`config.mk`:
```
export PLATFORM = asap7
export DESIGN_NAME = ps2_host_tx
export DESIGN_NICKNAME = d
export VERILOG_FILES = /design/src/rtl/ps2_host_tx_pkg.sv /design/src/rtl/ps2_host_tx_line_sync.sv /design/src/rtl/ps2_host_tx.sv
export SDC_FILE = /design/constraint.sdc
export NUM_CORES = 1
export LEC_CHECK = 0
export BUFFER_PORTS_ARGS = -buffer_cell BUFx3_ASAP7_75t_R
export CORE_MARGIN = 1.2
export CORE_UTILIZATION = 55
export CORNER = BC
export CTS_BUF_LIST = BUFx2_ASAP7_75t_R
export CTS_CLUSTER_DIAMETER = 25
export DETAILED_ROUTE_END_ITERATION = 12
export PLACE_DENSITY = 0.9
export SLEW_MARGIN = 20
export SYNTH_ARGS = -nofsm -noshare
export SYNTH_HDL_FRONTEND = slang
export SYNTH_SLANG_ARGS = --single-unit
```
`constraint.sdc`:
```
# times in ps, capacitances in fF
create_clock -name clk -period 290 [get_ports clk]
set_input_delay 14.5 -clock clk [delete_from_list [all_inputs] [get_ports clk]]
set_output_delay 14.5 -clock clk [all_outputs]
set_load 2 [all_outputs]
```
`src/rtl/ps2_host_tx_pkg.sv`:
```
// Shared definitions for the PS/2 host transmitter: FSM state encoding, common
// keyboard command bytes and small helper functions.
package ps2_host_tx_pkg;

  typedef enum logic [2:0] {
    StIdle,
    StInhibit,
    StReq,
    StShift,
    StStop,
    StAck,
    StWaitRel
  } tx_state_e;

  localparam logic [7:0] Ps2CmdSetLeds = 8'hED;
  localparam logic [7:0] Ps2CmdReset   = 8'hFF;
  localparam logic [7:0] Ps2AckByte    = 8'hFA;

  function automatic int unsigned max_u(input int unsigned a, input int unsigned b);
    return (a > b) ? a : b;
  endfunction

  // Odd parity: the parity bit makes the total count of ones in data+parity odd.
  function automatic logic odd_parity(input logic [7:0] d);
    return ~^d;
  endfunction

endpackage

```
`src/rtl/ps2_host_tx_line_sync.sv`:
```
// Two-flop synchronizer for the raw PS/2 clock and data lines plus a falling-edge
// detector on the synchronized clock. Lines reset to their idle (released) level so
// leaving reset never produces a spurious fall.
// Ports:
//   clk, rst_n     system clock, synchronous active-low reset
//   ps2_clk_i      raw PS/2 clock line (asynchronous)
//   ps2_dat_i      raw PS/2 data line (asynchronous)
//   clk_sync_o     synchronized clock line
//   dat_sync_o     synchronized data line
//   clk_fall_o     one-cycle pulse on a synchronized clock falling edge
module ps2_host_tx_line_sync (
  input  logic clk,
  input  logic rst_n,
  input  logic ps2_clk_i,
  input  logic ps2_dat_i,
  output logic clk_sync_o,
  output logic dat_sync_o,
  output logic clk_fall_o
);

  logic [1:0] clk_ff_q;
  logic [1:0] dat_ff_q;
  logic       clk_prev_q;

  always_ff @(posedge clk) begin
    if (!rst_n) begin
      clk_ff_q   <= 2'b11;
      dat_ff_q   <= 2'b11;
      clk_prev_q <= 1'b1;
    end else begin
      clk_ff_q   <= {clk_ff_q[0], ps2_clk_i};
      dat_ff_q   <= {dat_ff_q[0], ps2_dat_i};
      clk_prev_q <= clk_ff_q[1];
    end
  end

  assign clk_sync_o = clk_ff_q[1];
  assign dat_sync_o = dat_ff_q[1];
  assign clk_fall_o = clk_prev_q & ~clk_ff_q[1];

endmodule

```
`src/rtl/ps2_host_tx.sv`:
```
// PS/2 host-to-device transmitter. Sends one byte to the device: inhibits the bus,
// issues request-to-send, shifts data/parity/stop on device-generated clock falls and
// checks the device ACK. busy is meant to gate the keyboard receiver.
// The open-drain pad tie-off (line = oe ? 1'b0 : 1'bz) lives at chip top; this block
// only observes the lines and drives the output enables.
// Ports:
//   clk, rst_n     system clock, synchronous active-low reset
//   tx_data        byte to send, captured on accept
//   tx_valid       request, accepted when tx_valid & tx_ready
//   tx_ready       high only when idle
//   busy           high whenever not idle
//   done           one-cycle pulse: byte sent and ACK seen
//   error          one-cycle pulse: timeout or missing ACK
//   ps2_clk        raw PS/2 clock line
//   ps2_dat        raw PS/2 data line
//   ps2_clk_oe     1 = pull clock line low
//   ps2_dat_oe     1 = pull data line low
module ps2_host_tx
  import ps2_host_tx_pkg::*;
#(
  parameter int unsigned INHIBIT_CYCLES = 5000,
  parameter int unsigned TIMEOUT_CYCLES = 100000
) (
  input  logic       clk,
  input  logic       rst_n,
  input  logic [7:0] tx_data,
  input  logic       tx_valid,
  output logic       tx_ready,
  output logic       busy,
  output logic       done,
  output logic       error,
  input  logic       ps2_clk,
  input  logic       ps2_dat,
  output logic       ps2_clk_oe,
  output logic       ps2_dat_oe
);

  localparam int unsigned CntW = $clog2(max_u(INHIBIT_CYCLES, TIMEOUT_CYCLES) + 1);

  tx_state_e       state_q, state_d;
  logic [8:0]      shift_q, shift_d;
  logic [3:0]      bit_cnt_q, bit_cnt_d;
  logic [CntW-1:0] cnt_q, cnt_d;
  logic            dat_oe_q, dat_oe_d;

  logic clk_s, dat_s, fall;
  logic accept, inhibit_done, in_frame, timeout_hit, ack_bad, rel_ok;

  ps2_host_tx_line_sync u_line_sync (
    .clk        (clk),
    .rst_n      (rst_n),
    .ps2_clk_i  (ps2_clk),
    .ps2_dat_i  (ps2_dat),
    .clk_sync_o (clk_s),
    .dat_sync_o (dat_s),
    .clk_fall_o (fall)
  );

  assign accept       = tx_valid && (state_q == StIdle);
  assign inhibit_done = (state_q == StInhibit) && (cnt_q == CntW'(INHIBIT_CYCLES - 1));
  assign in_frame     = state_q inside {StShift, StStop, StAck, StWaitRel};
  assign rel_ok       = (state_q == StWaitRel) && clk_s && dat_s;
  assign ack_bad      = (state_q == StAck) && fall && dat_s;
  // A fall restarts the watchdog, and a clean release wins over a coincident timeout.
  assign timeout_hit  = in_frame && !fall && !rel_ok &&
                        (cnt_q == CntW'(TIMEOUT_CYCLES - 1));

  // State register
  always_ff @(posedge clk) begin
    if (!rst_n) begin
      state_q <= StIdle;
    end else begin
      state_q <= state_d;
    end
  end

  // Next-state logic
  always_comb begin
    state_d = state_q;
    case (state_q)
      StIdle:    if (accept) state_d = StInhibit;
      StInhibit: if (inhibit_done) state_d = StReq;
      StReq:     state_d = StShift;
      StShift: begin
        if (timeout_hit)                   state_d = StIdle;
        else if (fall && bit_cnt_q == 4'd8) state_d = StStop;
      end
      StStop: begin
        if (timeout_hit) state_d = StIdle;
        else if (fall)   state_d = StAck;
      end
      StAck: begin
        if (timeout_hit) state_d = StIdle;
        else if (fall)   state_d = dat_s ? StIdle : StWaitRel;
      end
      StWaitRel: if (rel_ok || timeout_hit) state_d = StIdle;
      default:   state_d = StIdle;
    endcase
  end

  // Datapath next-state: shift register, bit counter, shared cycle counter, data drive
  always_comb begin
    shift_d   = shift_q;
    bit_cnt_d = bit_cnt_q;
    cnt_d     = cnt_q;
    dat_oe_d  = dat_oe_q;

    if (accept) begin
      shift_d   = {odd_parity(tx_data), tx_data};
      bit_cnt_d = 4'd0;
    end

    if (state_d != state_q || (in_frame && fall)) begin
      cnt_d = '0;
    end else if (state_q == StInhibit || in_frame) begin
      cnt_d = cnt_q + CntW'(1);
    end

    // Start bit goes on the line together with request-to-send.
    if (inhibit_done) dat_oe_d = 1'b1;
    if (state_q == StShift && fall) begin
      dat_oe_d  = ~shift_q[bit_cnt_q];
      bit_cnt_d = bit_cnt_q + 4'd1;
    end
    if (state_q == StStop && fall) dat_oe_d = 1'b0;
    if (state_d == StIdle) dat_oe_d = 1'b0;
  end

  always_ff @(posedge clk) begin
    if (!rst_n) begin
      shift_q   <= '0;
      bit_cnt_q <= '0;
      cnt_q     <= '0;
      dat_oe_q  <= 1'b0;
    end else begin
      shift_q   <= shift_d;
      bit_cnt_q <= bit_cnt_d;
      cnt_q     <= cnt_d;
      dat_oe_q  <= dat_oe_d;
    end
  end

  // Outputs; completion pulses are suppressed while reset is asserted.
  always_comb begin
    tx_ready   = (state_q == StIdle);
    busy       = (state_q != StIdle);
    ps2_clk_oe = (state_q == StInhibit) || (state_q == StReq);
    ps2_dat_oe = dat_oe_q;
    done       = rst_n && rel_ok;
    error      = rst_n && (timeout_hit || ack_bad);
  end

endmodule
```
After elaboration in Yosys (flattened, before gate mapping)

Cells that the tools add are included.
Widths: inputs -> output; s select.

Register bits: 39
Input bits: 13
Output and inout bits: 6
Word-level logic and storage cells: 73

Add/sub/neg operators: 2
Order comparisons: 1
Equality and inequality tests: 10
Muxes and demuxes: 17
Bitwise logic cells: 4
Reduce and logical (&&, ||, !) cells: 31

Operators by type and width:

| kind                  | count |
|---|---|
| $mux 3                | 10 |
| $pmux 3 s7            | 1 |
| $add 17x1->17 const B | 1 |
| $eq 17x13->1 const B  | 1 |
| $eq 17x17->1 const B  | 1 |
| $logic_and 1x1->1     | 15 |
| $eq 3x3->1 const B    | 3 |
| $mux 4                | 2 |
| $reduce_xnor 8->1     | 1 |
| $eq 3x2->1 const B    | 2 |
| $logic_not 3->1       | 2 |
| $logic_or 1x1->1      | 5 |
| $lt 4x5->1 const B    | 1 |
| $add 4x1->4 const B   | 1 |
| $bmux 1 s4            | 1 |
| $eq 4x4->1 const B    | 1 |
| $reduce_bool 2->1     | 2 |
| $reduce_bool 4->1     | 1 |
| $eq 3x1->1 const B    | 1 |
| $mux 1                | 3 |
| $ne 3x3->1            | 1 |
| $not 1->1             | 3 |
| $reduce_bool 3->1     | 1 |
| $reduce_or 3->1       | 1 |
| other kinds (3)       | 4 |

Longest topological paths before layout

Gate-level depths: netlist of run 1.

Word-level depth: 12
Gate-level depth with buffers: 10
Mapped depth without buffers: 7

Cells and area by module

Synthesis of run 1 repeated with hierarchy kept, for this count alone.

Cells, all modules: 263
Area total of the unflattened synthesis: 35.240 µm²

Modules (own cells, without submodules):

| module                | times used | cells each | area each (µm²) | sequential area each (µm²) |
|---|---|---|---|---|
| ps2_host_tx           | 1          | 247        | 32.440          | 9.914 |
| ps2_host_tx_line_sync | 1          | 16         | 2.799           | 1.458 |

Worst setup path before layout of run 1

No wires, ideal clock.

Path kind: reg2reg
Start point: register cnt_q[4]
End point: register cnt_q[16]
Setup time: 15.2 ps
Arrival time: 269.9 ps
Required time: 274.8 ps
Path slack: 4.9 ps
Stages on the path, launching flop included: 8
Path buffers: 0
Clock period less this slack: 285.1 ps
Cells stage by stage: DFFHQNx1 -> OR5x1 -> OR4x1 -> OR5x1 -> OR5x1 -> OR3x1 -> XOR2x2 -> AND3x2

Word-level cells in the longest chain between the ends: 8
Elaborated cells between the ends (all ways): 15
Those cells by class: add/sub: 1; eq/ne: 3; mux: 6; reduce/logical: 5

Ends and longest elaborated chain:

| element                          | RTL line           | RTL |
|---|---|---|
| start: declaration               | ps2_host_tx.sv:43  | `logic [CntW-1:0] cnt_q, cnt_d;` |
| start signal: assignment         | ps2_host_tx.sv:138 | `cnt_q <= cnt_d;` |
| $eq 17x17->1                     | ps2_host_tx.sv:66  | `(cnt_q == CntW'(TIMEOUT_CYCLES - 1));` |
| $logic_and 1x1->1                | ps2_host_tx.sv:65  | `assign timeout_hit = in_frame && !fall && !rel_ok &&` |
| $logic_or 1x1->1                 | ps2_host_tx.sv:96  | `StWaitRel: if (rel_ok \|\| timeout_hit) state_d = StIdle;` |
| $mux 3                           | ps2_host_tx.sv:96  |  |
| $pmux 3 s7                       | ps2_host_tx.sv:80  | `case (state_q)` |
| $ne 3x3->1                       | ps2_host_tx.sv:113 | `if (state_d != state_q \|\| (in_frame && fall)) begin` |
| $logic_or 1x1->1                 | ps2_host_tx.sv:113 |  |
| $reduce_or 2->1 (no source line) | --                 |  |

Several ways; a longest one is shown, not always the timed one.
A chain may end at the register's enable or synchronous reset.

Worst setup path in the final report of run 1

Ends and elaborated chain as after synthesis.

==> results.tsv, run 1 <==
stage	metric	value	unit
status	outcome	finished, final reports clean	
placed_design	IO buf count	18	
global_routing	total grt overflow	0	
drt	antenna-violating nets left	0	
synthesis	flops & latches, synth	39	
clocking	TritonCTS buffer count	5	
die	Placeable Area	53.9	um2
global_routing	largest net degree at the start of global routing	26	
sta	Max Clock Freq	3660	MHz
synthesis	post-synthesis sequential area ratio	0.371	
layout	final core occ	0.650	
clocking	CTS H-tree lvls	2	
clocking	post-CTS setup buffers	0	
critical_path	Setup Crit Path Kind	flop to flop	
synthesis	Mapped Cells	243	
power	worst ir drop on vdd	2.44	mV
drt	top layer reached by signal wires	M5	
synthesis	Cell variety after synth	26	
critical_path	CP startpoint kind	flop	
drt	DR WL/cell	1.65	um
sta	RSZ-0062 raised after global routing	no	
clocking	post-cts sizing count	0	
critical_path	CP Data Required Time	325	ps
layout	Final nets	290	
drt	drc violations	0	
clocking	clk buf depth	2	
layout	fillers	261	
die	die area	97.4	um2
global_routing	GRT Total Usage	0.0718	
sta	Tightest Pin Transition	53.8	ps
placed_design	RePlAce Congestion	0.553	
die	Site Rows	27	
drt	wire length on M4	45	um
placed_design	area post-placement	33.4	um2
layout	number of diodes	0	
die	Die X	9.87	um
clocking	Clock Root Buffer	BUFx2	
power	Lkg Pwr	22.5	nW
layout	area grow syn2layout	14.4	%
clocking	Clock transition at path regs	29	ps
sta	Tmin final	273	ps
sta	max-slew violation count	0	
drt	WL M3	286	um
layout	share of cells above drive strength 1	0.374	
drt	M2 wire length	202	um
sta	Final setup violation count	0	
die	Initial Utilization	0.569	
synthesis	synthesized area per cell	0.126	um2
layout	final instance area	35.1	um2
critical_path	worst-path fanout max	3	
critical_path	Arr. time, crit path	308	ps
synthesis	asr flop ratio synth	0	
die	die height	9.87	um
worst_hold_path	Hold WC Path Type	input pin to flop	
clocking	Post-CTS Hold Fix Bufs	15	
placed_design	DP Wirelength	381	um
sta	worst rel slew slack	0.832	
synthesis	Syn. warnings	1	
sta	Clock Skew	4.85	ps
placed_design	worst slack, placed	17.5	ps
global_routing	vias in the first global route	2112	
clocking	clk sinks	39	
drt	drt via density	6.77	
synthesis	Primary FF master, synth	DFFHQNx1	
flow_run	Max Cap Viol	0	
die	I/O Pins	19	
drt	Routed Wire Length	548	um
sta	Fin. Hold Viols	0	
drt	DR vias	2249	
sta	Tcrit/Tclk final	0.942	
clocking	clock latency on the worst-skew pair	40	ps
sta	setup_tns	0	ps
drt	drt first pass iters	3	
global_routing	first-pass GRT wire length	926	um
critical_path	Worst Setup End Kind	flop	
synthesis	Mapped Area	30.7	um2
sta	setup ws final	16.9	ps
synthesis	Post-Syn Nets	256	
power	Pwr Density	10800	nW/um2
drt	initial DRC count	83	
clocking	TritonCTS clock tree	built	
Yosys cell counts (6+ instances only):
library cell,instances,area share
OR2x2,7,0.020
BUFx2,9,0.021
AO21x1,14,0.040
AND2x2,11,0.031
AND4x1,14,0.047
DFFHQNx1,39,0.37
OR3x1,12,0.034
OR4x1,6,0.020
INVx1,25,0.036
AND3x1,12,0.034
XNOR2x2,12,0.063
OA211x2,18,0.068
NAND2x1,30,0.086
registers in the layout (all words and copies together), names as in the netlist:
name and flops:
bit_cnt_q 4, u_line_sync.dat_ff_q 2, u_line_sync.clk_ff_q 2, ps2_dat_oe 1, cnt_q 17, shift_q 9, u_line_sync.clk_prev_q 1, state_q 3
area by class of cell:
type	count	area, um2	area share
timing repair buffer	39	3.19	0.0910
multi-input combinational	167	17.3	0.493
sequential	39	11.4	0.324
tap	54	1.57	0.0449
clock inverter	3	0.190	0.00540
inverter	25	1.09	0.0312
clock buffer	5	0.365	0.0104
cell usage in the layout (no fill, tap or decap), types with 2 or more instances in the layout:
master	n
OA21x2	5
AO32x1	2
OA211x2	18
INVx2	2
BUFx2	20
AO21x1	14
NAND2x1	30
XOR2x2	3
OR5x1	5
OR2x2	7
AND4x1	14
XNOR2x2	12
AO221x1	2
OAI21x1	4
OR4x1	6
INVx1	25
NOR2x1	4
OR3x1	12
BUFx3	24
DFFHQNx1	39
AND3x1	12
AO22x1	2
AND2x2	11
critical path, cell delays in order, from the launching register on:
cell	delay [ps]
DFFHQNx1	49
OR5x1	41
OR4x1	31
OR5x1	41
OR5x1	38
OR3x1	23
XOR2x2	25
AND3x2	20
kinds of logic after synthesis:
logic type / Yosys count / synth area share
AND/OR/NAND/NOR: 103 / 0.311
AO/OA/AOI/OAI: 49 / 0.174
flip-flops: 39 / 0.371
buffers and inverters: 37 / 0.0656
XOR/XNOR: 15 / 0.0784
path summary, 6_finish.rpt:
check	start	to	slack, ps	cells past startpoint
setup reg to reg	cnt_q[4]	cnt_q[16]	17	7
hold / removal	tx_data[4]	shift_q[4]	5	3
setup / recovery	cnt_q[4]	cnt_q[16]	17	7
hold reg to reg	u_line_sync.clk_ff_q[0]	u_line_sync.clk_ff_q[1]	32	1
power breakdown:
part           internal (W)  switching (W)   total, W
Clock             0.0000277      0.0000706  0.0000983
Sequential         0.000209     0.00000466   0.000213
Combinational     0.0000374      0.0000310  0.0000684
routing by layer:
metal  vias up  global-route usage
M6           0                   0
M2        1189               0.152
M1         918                   -
M7           -                   0
M5           0              0.0222
M3         127               0.153
M4          15              0.0197
per-stage QoR:
step           total power [W]  std cells  hold slack [ps]
2_1_floorplan         0.000274        243             13.6
3_3_place_gp          0.000284        309             25.0
3_5_place_dp          0.000284        309             25.4
4_1_cts               0.000379        332             3.32
5_1_grt               0.000389        332             2.95
6_report              0.000380        332             4.66
No activity file was read; power rests on OpenSTA's default activity.
==> run 2: changes to the inputs <==
Settings changed: BUFFER_PORTS_ARGS -buffer_cell BUFx3_ASAP7_75t_R to unset, CORE_UTILIZATION 55 to 58, DONT_BUFFER_PORTS set to 1.
==> results.tsv, run 2 (same netlist as run 1, synthesis figures left out) <==
stage	metric	value	unit
status	outcome	finished, final reports clean	
drt	DR WL/cell	1.83	um
clocking	TritonCTS buffer count	5	
clocking	CTS H-tree lvls	2	
drt	drc violations	0	
global_routing	GRT Total Usage	0.0847	
sta	Clock Skew	5.73	ps
power	Comb pwr share	0.172	
drt	drt first pass iters	4	
layout	biggest regs	cnt_q x17, shift_q x9, bit_cnt_q x4	
drt	drt via density	7.19	
sta	setup_tns	0	ps
clocking	Clock Root Buffer	BUFx2	
sta	Hold WS	1.37	ps
layout	Final nets	286	
critical_path	Setup Crit Path Kind	flop to flop	
power	Clock Power Share	0.279	
layout	area grow syn2layout	12.7	%
sta	Fin. Hold Viols	0	
critical_path	worst-path fanout max	4	
global_routing	vias in the first global route	2191	
critical_path	crit path cell chain	OR5x1 -> OR4x1 -> OR5x1 -> OR5x1 -> OR3x1 -> XOR2x2 -> AND3x2	
sta	max-slew violation count	0	
critical_path	CP Data Required Time	322	ps
sta	worst rel slew slack	0.819	
clocking	Clock transition at path regs	33	ps
placed_design	IO buf count	0	
layout	register area	11.4	um2
sta	Tcrit/Tclk final	0.935	
sta	Tmin final	271	ps
die	I/O Pins	19	
die	Die X	9.67	um
die	Placeable Area	50.4	um2
critical_path	CP peak stage delay	49	ps
critical_path	critical path's top delay family	simple AND/OR/NAND/NOR gates	
die	die area	93.5	um2
layout	Top reg by flops	cnt_q	
drt	DR vias	2345	
critical_path	slowest CP cell	DFFHQNx1	
sta	Final setup violation count	0	
power	Reg power frac	0.550	
clocking	TritonCTS clock tree	built	
critical_path	CP startpoint kind	flop	
critical_path	crit-path most repeated cell	OR5x1	
power	worst ir drop on vdd	2.85	mV
layout	commonest cells after routing, fill and taps aside	DFFHQNx1 (39), BUFx2 (31), NAND2x1 (30)	
clocking	clock latency on the worst-skew pair	43	ps
drt	initial DRC count	29	
layout	share of cells above drive strength 1	0.365	
placed_design	DP Wirelength	376	um
critical_path	Arr. time, crit path	303	ps
power	Sw Pwr	0.000114	W
power	Lkg Pwr	22.2	nW
layout	fillers	197	
layout	area of the multi-input gates	17.3	um2
worst_hold_path	Hold WC Path Type	input pin to flop	
power	P_int	0.000275	W
placed_design	RePlAce Congestion	0.539	
layout	commonest non-fill, non-tap cell in the layout	DFFHQNx1	
sta	RSZ-0062 raised after global routing	no	
clocking	clk sinks	39	
sta	Tightest Pin Transition	58.0	ps
die	Initial Utilization	0.608	
layout	number of diodes	0	
global_routing	largest net degree at the start of global routing	23	
critical_path	Worst Setup End Kind	flop	
global_routing	total grt overflow	0	
drt	antenna-violating nets left	0	
die	die height	9.67	um
drt	Routed Wire Length	597	um
flow_run	Max Cap Viol	0	
power	Pwr Density	11200	nW/um2
layout	max FFs per register	17	
die	Site Rows	26	
global_routing	first-pass GRT wire length	987	um
critical_path	Critical path buffers and inverters	0	
clocking	clk buf depth	2	
sta	Max Clock Freq	3690	MHz
power	Sw Share	0.293	
run 2: worst register-to-register path, stage by stage (launching register included):
cell	delay [ps]
DFFHQNx1	49
OR5x1	38
OR4x1	31
OR5x1	40
OR5x1	37
OR3x1	23
XOR2x2	24
AND3x2	20
run 2: cell type report:
class	instances	area share
Multi-Input combinational cell	167	0.500
Sequential cell	39	0.329
Timing Repair Buffer	35	0.0776
Tap cell	52	0.0439
Inverter	25	0.0316
Clock buffer	5	0.0105
Clock inverter	3	0.00717
run 2: what timing repair did:
| item | in CTS | in global routing |
|---|---|---|
| hold buffers | 26 | 0 |
| endpoints found under the hold margin | 22 | 0 |
| setup buffers | 0 | 0 |
| gates resized for setup | 0 | 0 |
run 2: path summary, 6_finish.rpt:
| check | startpoint | to | slack [ps] | cells past startpoint |
|---|---|---|---|---|
| worst min-delay path | ps2_dat | u_line_sync.dat_ff_q[0] | 1 | 5 |
| worst max register to register | cnt_q[1] | cnt_q[16] | 19 | 7 |
| worst min register to register | u_line_sync.clk_ff_q[0] | u_line_sync.clk_ff_q[1] | 28 | 1 |
| worst max-delay path | cnt_q[1] | cnt_q[16] | 19 | 7 |
run 2: power groups by stage:
| stage | logic, W | clock network [W] | registers, W |
|---|---|---|---|
| 2_1_floorplan | 0.0000530 | 0 | 0.000221 |
| 4_1_cts | 0.0000649 | 0.000107 | 0.000213 |
| 3_5_place_dp | 0.0000540 | 0 | 0.000221 |
| 6_report | 0.0000666 | 0.000108 | 0.000213 |
| 3_3_place_gp | 0.0000533 | 0 | 0.000221 |
| 5_1_grt | 0.0000689 | 0.000113 | 0.000214 |
run 2: metal layers:
layer | share of wire | global-route usage | wire length (um)
M2 | 0.33 | 0.169 | 199
M3 | 0.51 | 0.172 | 302
M4 | 0.11 | 0.0345 | 64
M5 | 0.050 | 0.0372 | 30
M6 | 0 | 0 | 0
M7 | 0 | 0 | 0
run 2: per-stage QoR:
| stage | instance area [um2] | total power [W] | setup WS [ps] | std cells | util |
|---|---|---|---|---|---|
| final | 34.6 | 0.000388 | 18.8 | 326 | 0.686 |
| after global placement | 32.1 | 0.000274 | 22.8 | 292 | 0.636 |
| after CTS | 34.6 | 0.000385 | 19.7 | 326 | 0.686 |
| after global routing | 34.6 | 0.000395 | 12.9 | 326 | 0.686 |
| after floorplan | 30.7 | 0.000274 | 4.86 | 243 | - |
| after detailed placement | 32.1 | 0.000275 | 20.2 | 292 | 0.636 |
==> run 3: changes to the inputs <==
Settings changed: CORE_UTILIZATION 58 to 65, PLACE_DENSITY 0.9 to 0.95.
Clock period 290 ps to 300 ps, I/O delays scaled along.
==> results.tsv, run 3 (same netlist as run 1, synthesis figures left out) <==
stage	metric	value	unit
layout	register area	11.4	um2
sta	Hold WS	4.21	ps
die	Die X	9.27	um
global_routing	total grt overflow	0	
critical_path	CP peak stage delay	56	ps
clocking	Clock Root Buffer	BUFx2	
power	worst ir drop on vdd	2.27	mV
critical_path	CP startpoint kind	flop	
clocking	clock latency on the worst-skew pair	41	ps
clocking	post-cts sizing count	0	
flow_run	Max Cap Viol	0	
placed_design	RePlAce Congestion	0.532	
placed_design	worst slack, placed	26.6	ps
layout	biggest regs	cnt_q x17, shift_q x9, bit_cnt_q x4	
layout	fillers	175	
sta	Tightest Pin Transition	58.8	ps
layout	max FFs per register	17	
drt	drc violations	0	
die	Initial Utilization	0.696	
clocking	clk sinks	39	
sta	Fin. Hold Viols	0	
clocking	Clock transition at path regs	29	ps
critical_path	Critical path buffers and inverters	1	
power	Lkg Pwr	21.8	nW
global_routing	vias in the first global route	2165	
critical_path	slowest CP cell	DFFHQNx1	
die	Placeable Area	44.1	um2
clocking	TritonCTS buffer count	5	
sta	Tcrit/Tclk final	0.910	
die	I/O Pins	19	
die	die area	85.9	um2
drt	drt via density	7.29	
global_routing	largest net degree at the start of global routing	23	
die	Site Rows	24	
global_routing	first-pass GRT wire length	952	um
worst_hold_path	WHS Path Cells	3	
drt	initial DRC count	60	
drt	drt first pass iters	4	
sta	Max Clock Freq	3660	MHz
power	Pwr Density	10800	nW/um2
sta	Final setup violation count	0	
critical_path	CP Data Required Time	330	ps
layout	area of the multi-input gates	17.3	um2
sta	Tmin final	273	ps
layout	Final nets	283	
clocking	TritonCTS clock tree	built	
critical_path	R2R Path Start	state_q[0]	
critical_path	critical path depth in cells	8	
clocking	clk buf depth	2	
worst_hold_path	Hold WC Path Type	input pin to flop	
drt	Routed Wire Length	571	um
critical_path	crit path cell chain	BUFx3 -> NOR2x1 -> AND2x2 -> AOI21x1 -> OR4x1 -> AO221x1 -> XNOR2x2 -> AND4x1	
critical_path	critical path startpoint	state_q[0]	
layout	share of cells above drive strength 1	0.358	
global_routing	GRT Total Usage	0.0848	
layout	commonest cells after routing, fill and taps aside	DFFHQNx1 (39), BUFx2 (32), NAND2x1 (30)	
sta	max-slew violation count	0	
layout	Top reg by flops	cnt_q	
critical_path	critical path's top delay family	simple AND/OR/NAND/NOR gates	
drt	DR vias	2327	
clocking	CTS H-tree lvls	2	
critical_path	Setup Crit Path Kind	flop to flop	
clocking	Post-CTS Hold Fix Bufs	26	
placed_design	DP Wirelength	386	um
critical_path	reg2reg path depth	8	
critical_path	worst-path fanout max	17	
sta	setup ws final	26.9	ps
clocking	post-CTS setup buffers	0	
status	outcome	finished, final reports clean	
layout	area grow syn2layout	11.4	%
layout	commonest non-fill, non-tap cell in the layout	DFFHQNx1	
placed_design	IO buf count	0	
drt	DR WL/cell	1.79	um
critical_path	Arr. time, crit path	303	ps
die	die height	9.27	um
sta	setup_tns	0	ps
worst_hold_path	HP Start	tx_data[7]	
sta	Clock Skew	4.89	ps
layout	number of diodes	0	
sta	RSZ-0062 raised after global routing	no	
critical_path	Worst Setup End Kind	flop	
sta	worst rel slew slack	0.816	
drt	antenna-violating nets left	0	
[run 3: changes by cell type in the layout (fill, tap and decap cells not counted), sizes merged]
cell  change
INV       -1
BUF       -2
[run 3: per-stage QoR]
step,total power (W),instances,util,cell area (um2)
after floorplan,0.000264,243,-,30.7
after global placement,0.000265,285,0.719,31.7
after detailed placement,0.000265,285,0.719,31.7
after CTS,0.000367,319,0.775,34.2
after global routing,0.000377,319,0.775,34.2
final,0.000369,319,0.775,34.2
[run 3: power breakdown]
group          leakage [nW]  switching (W)  internal (W)  total [W]
Sequential             6.23     0.00000507      0.000202   0.000207
Clock                 0.359      0.0000694     0.0000301  0.0000995
Combinational          15.2      0.0000285     0.0000341  0.0000626
[run 3: per-layer routing]
| layer | GRT usage | wire (um) | vias to the layer above |
|---|---|---|---|
| M7 | 0 | 0 | - |
| M6 | 0 | 0 | 0 |
| M5 | 0.0297 | 21 | 0 |
| M4 | 0.0310 | 61 | 21 |
| M3 | 0.176 | 295 | 168 |
| M2 | 0.174 | 193 | 1234 |
| M1 | - | - | 904 |
[run 3: cell type report]
class                      instances  area share
clock buffer                       6      0.0128
inverter                          25      0.0320
timing repair buffer              32      0.0708
multi-input combinational        167       0.506
sequential                        39       0.333
clock inverter                     2     0.00427
tap                               48      0.0410
[run 3: tightest hold or removal path, stage by stage]
cell     delay (ps)
BUFx2            10
OA211x2          20
BUFx2            13
[run 3: path summary, 6_finish.rpt]
| check | slack (ps) | to |
|---|---|---|
| hold reg to reg | 32 | u_line_sync.dat_ff_q[1] |
| hold / removal | 4 | shift_q[7] |
| setup reg to reg | 27 | cnt_q[1] |
| setup / recovery | 27 | cnt_q[1] |
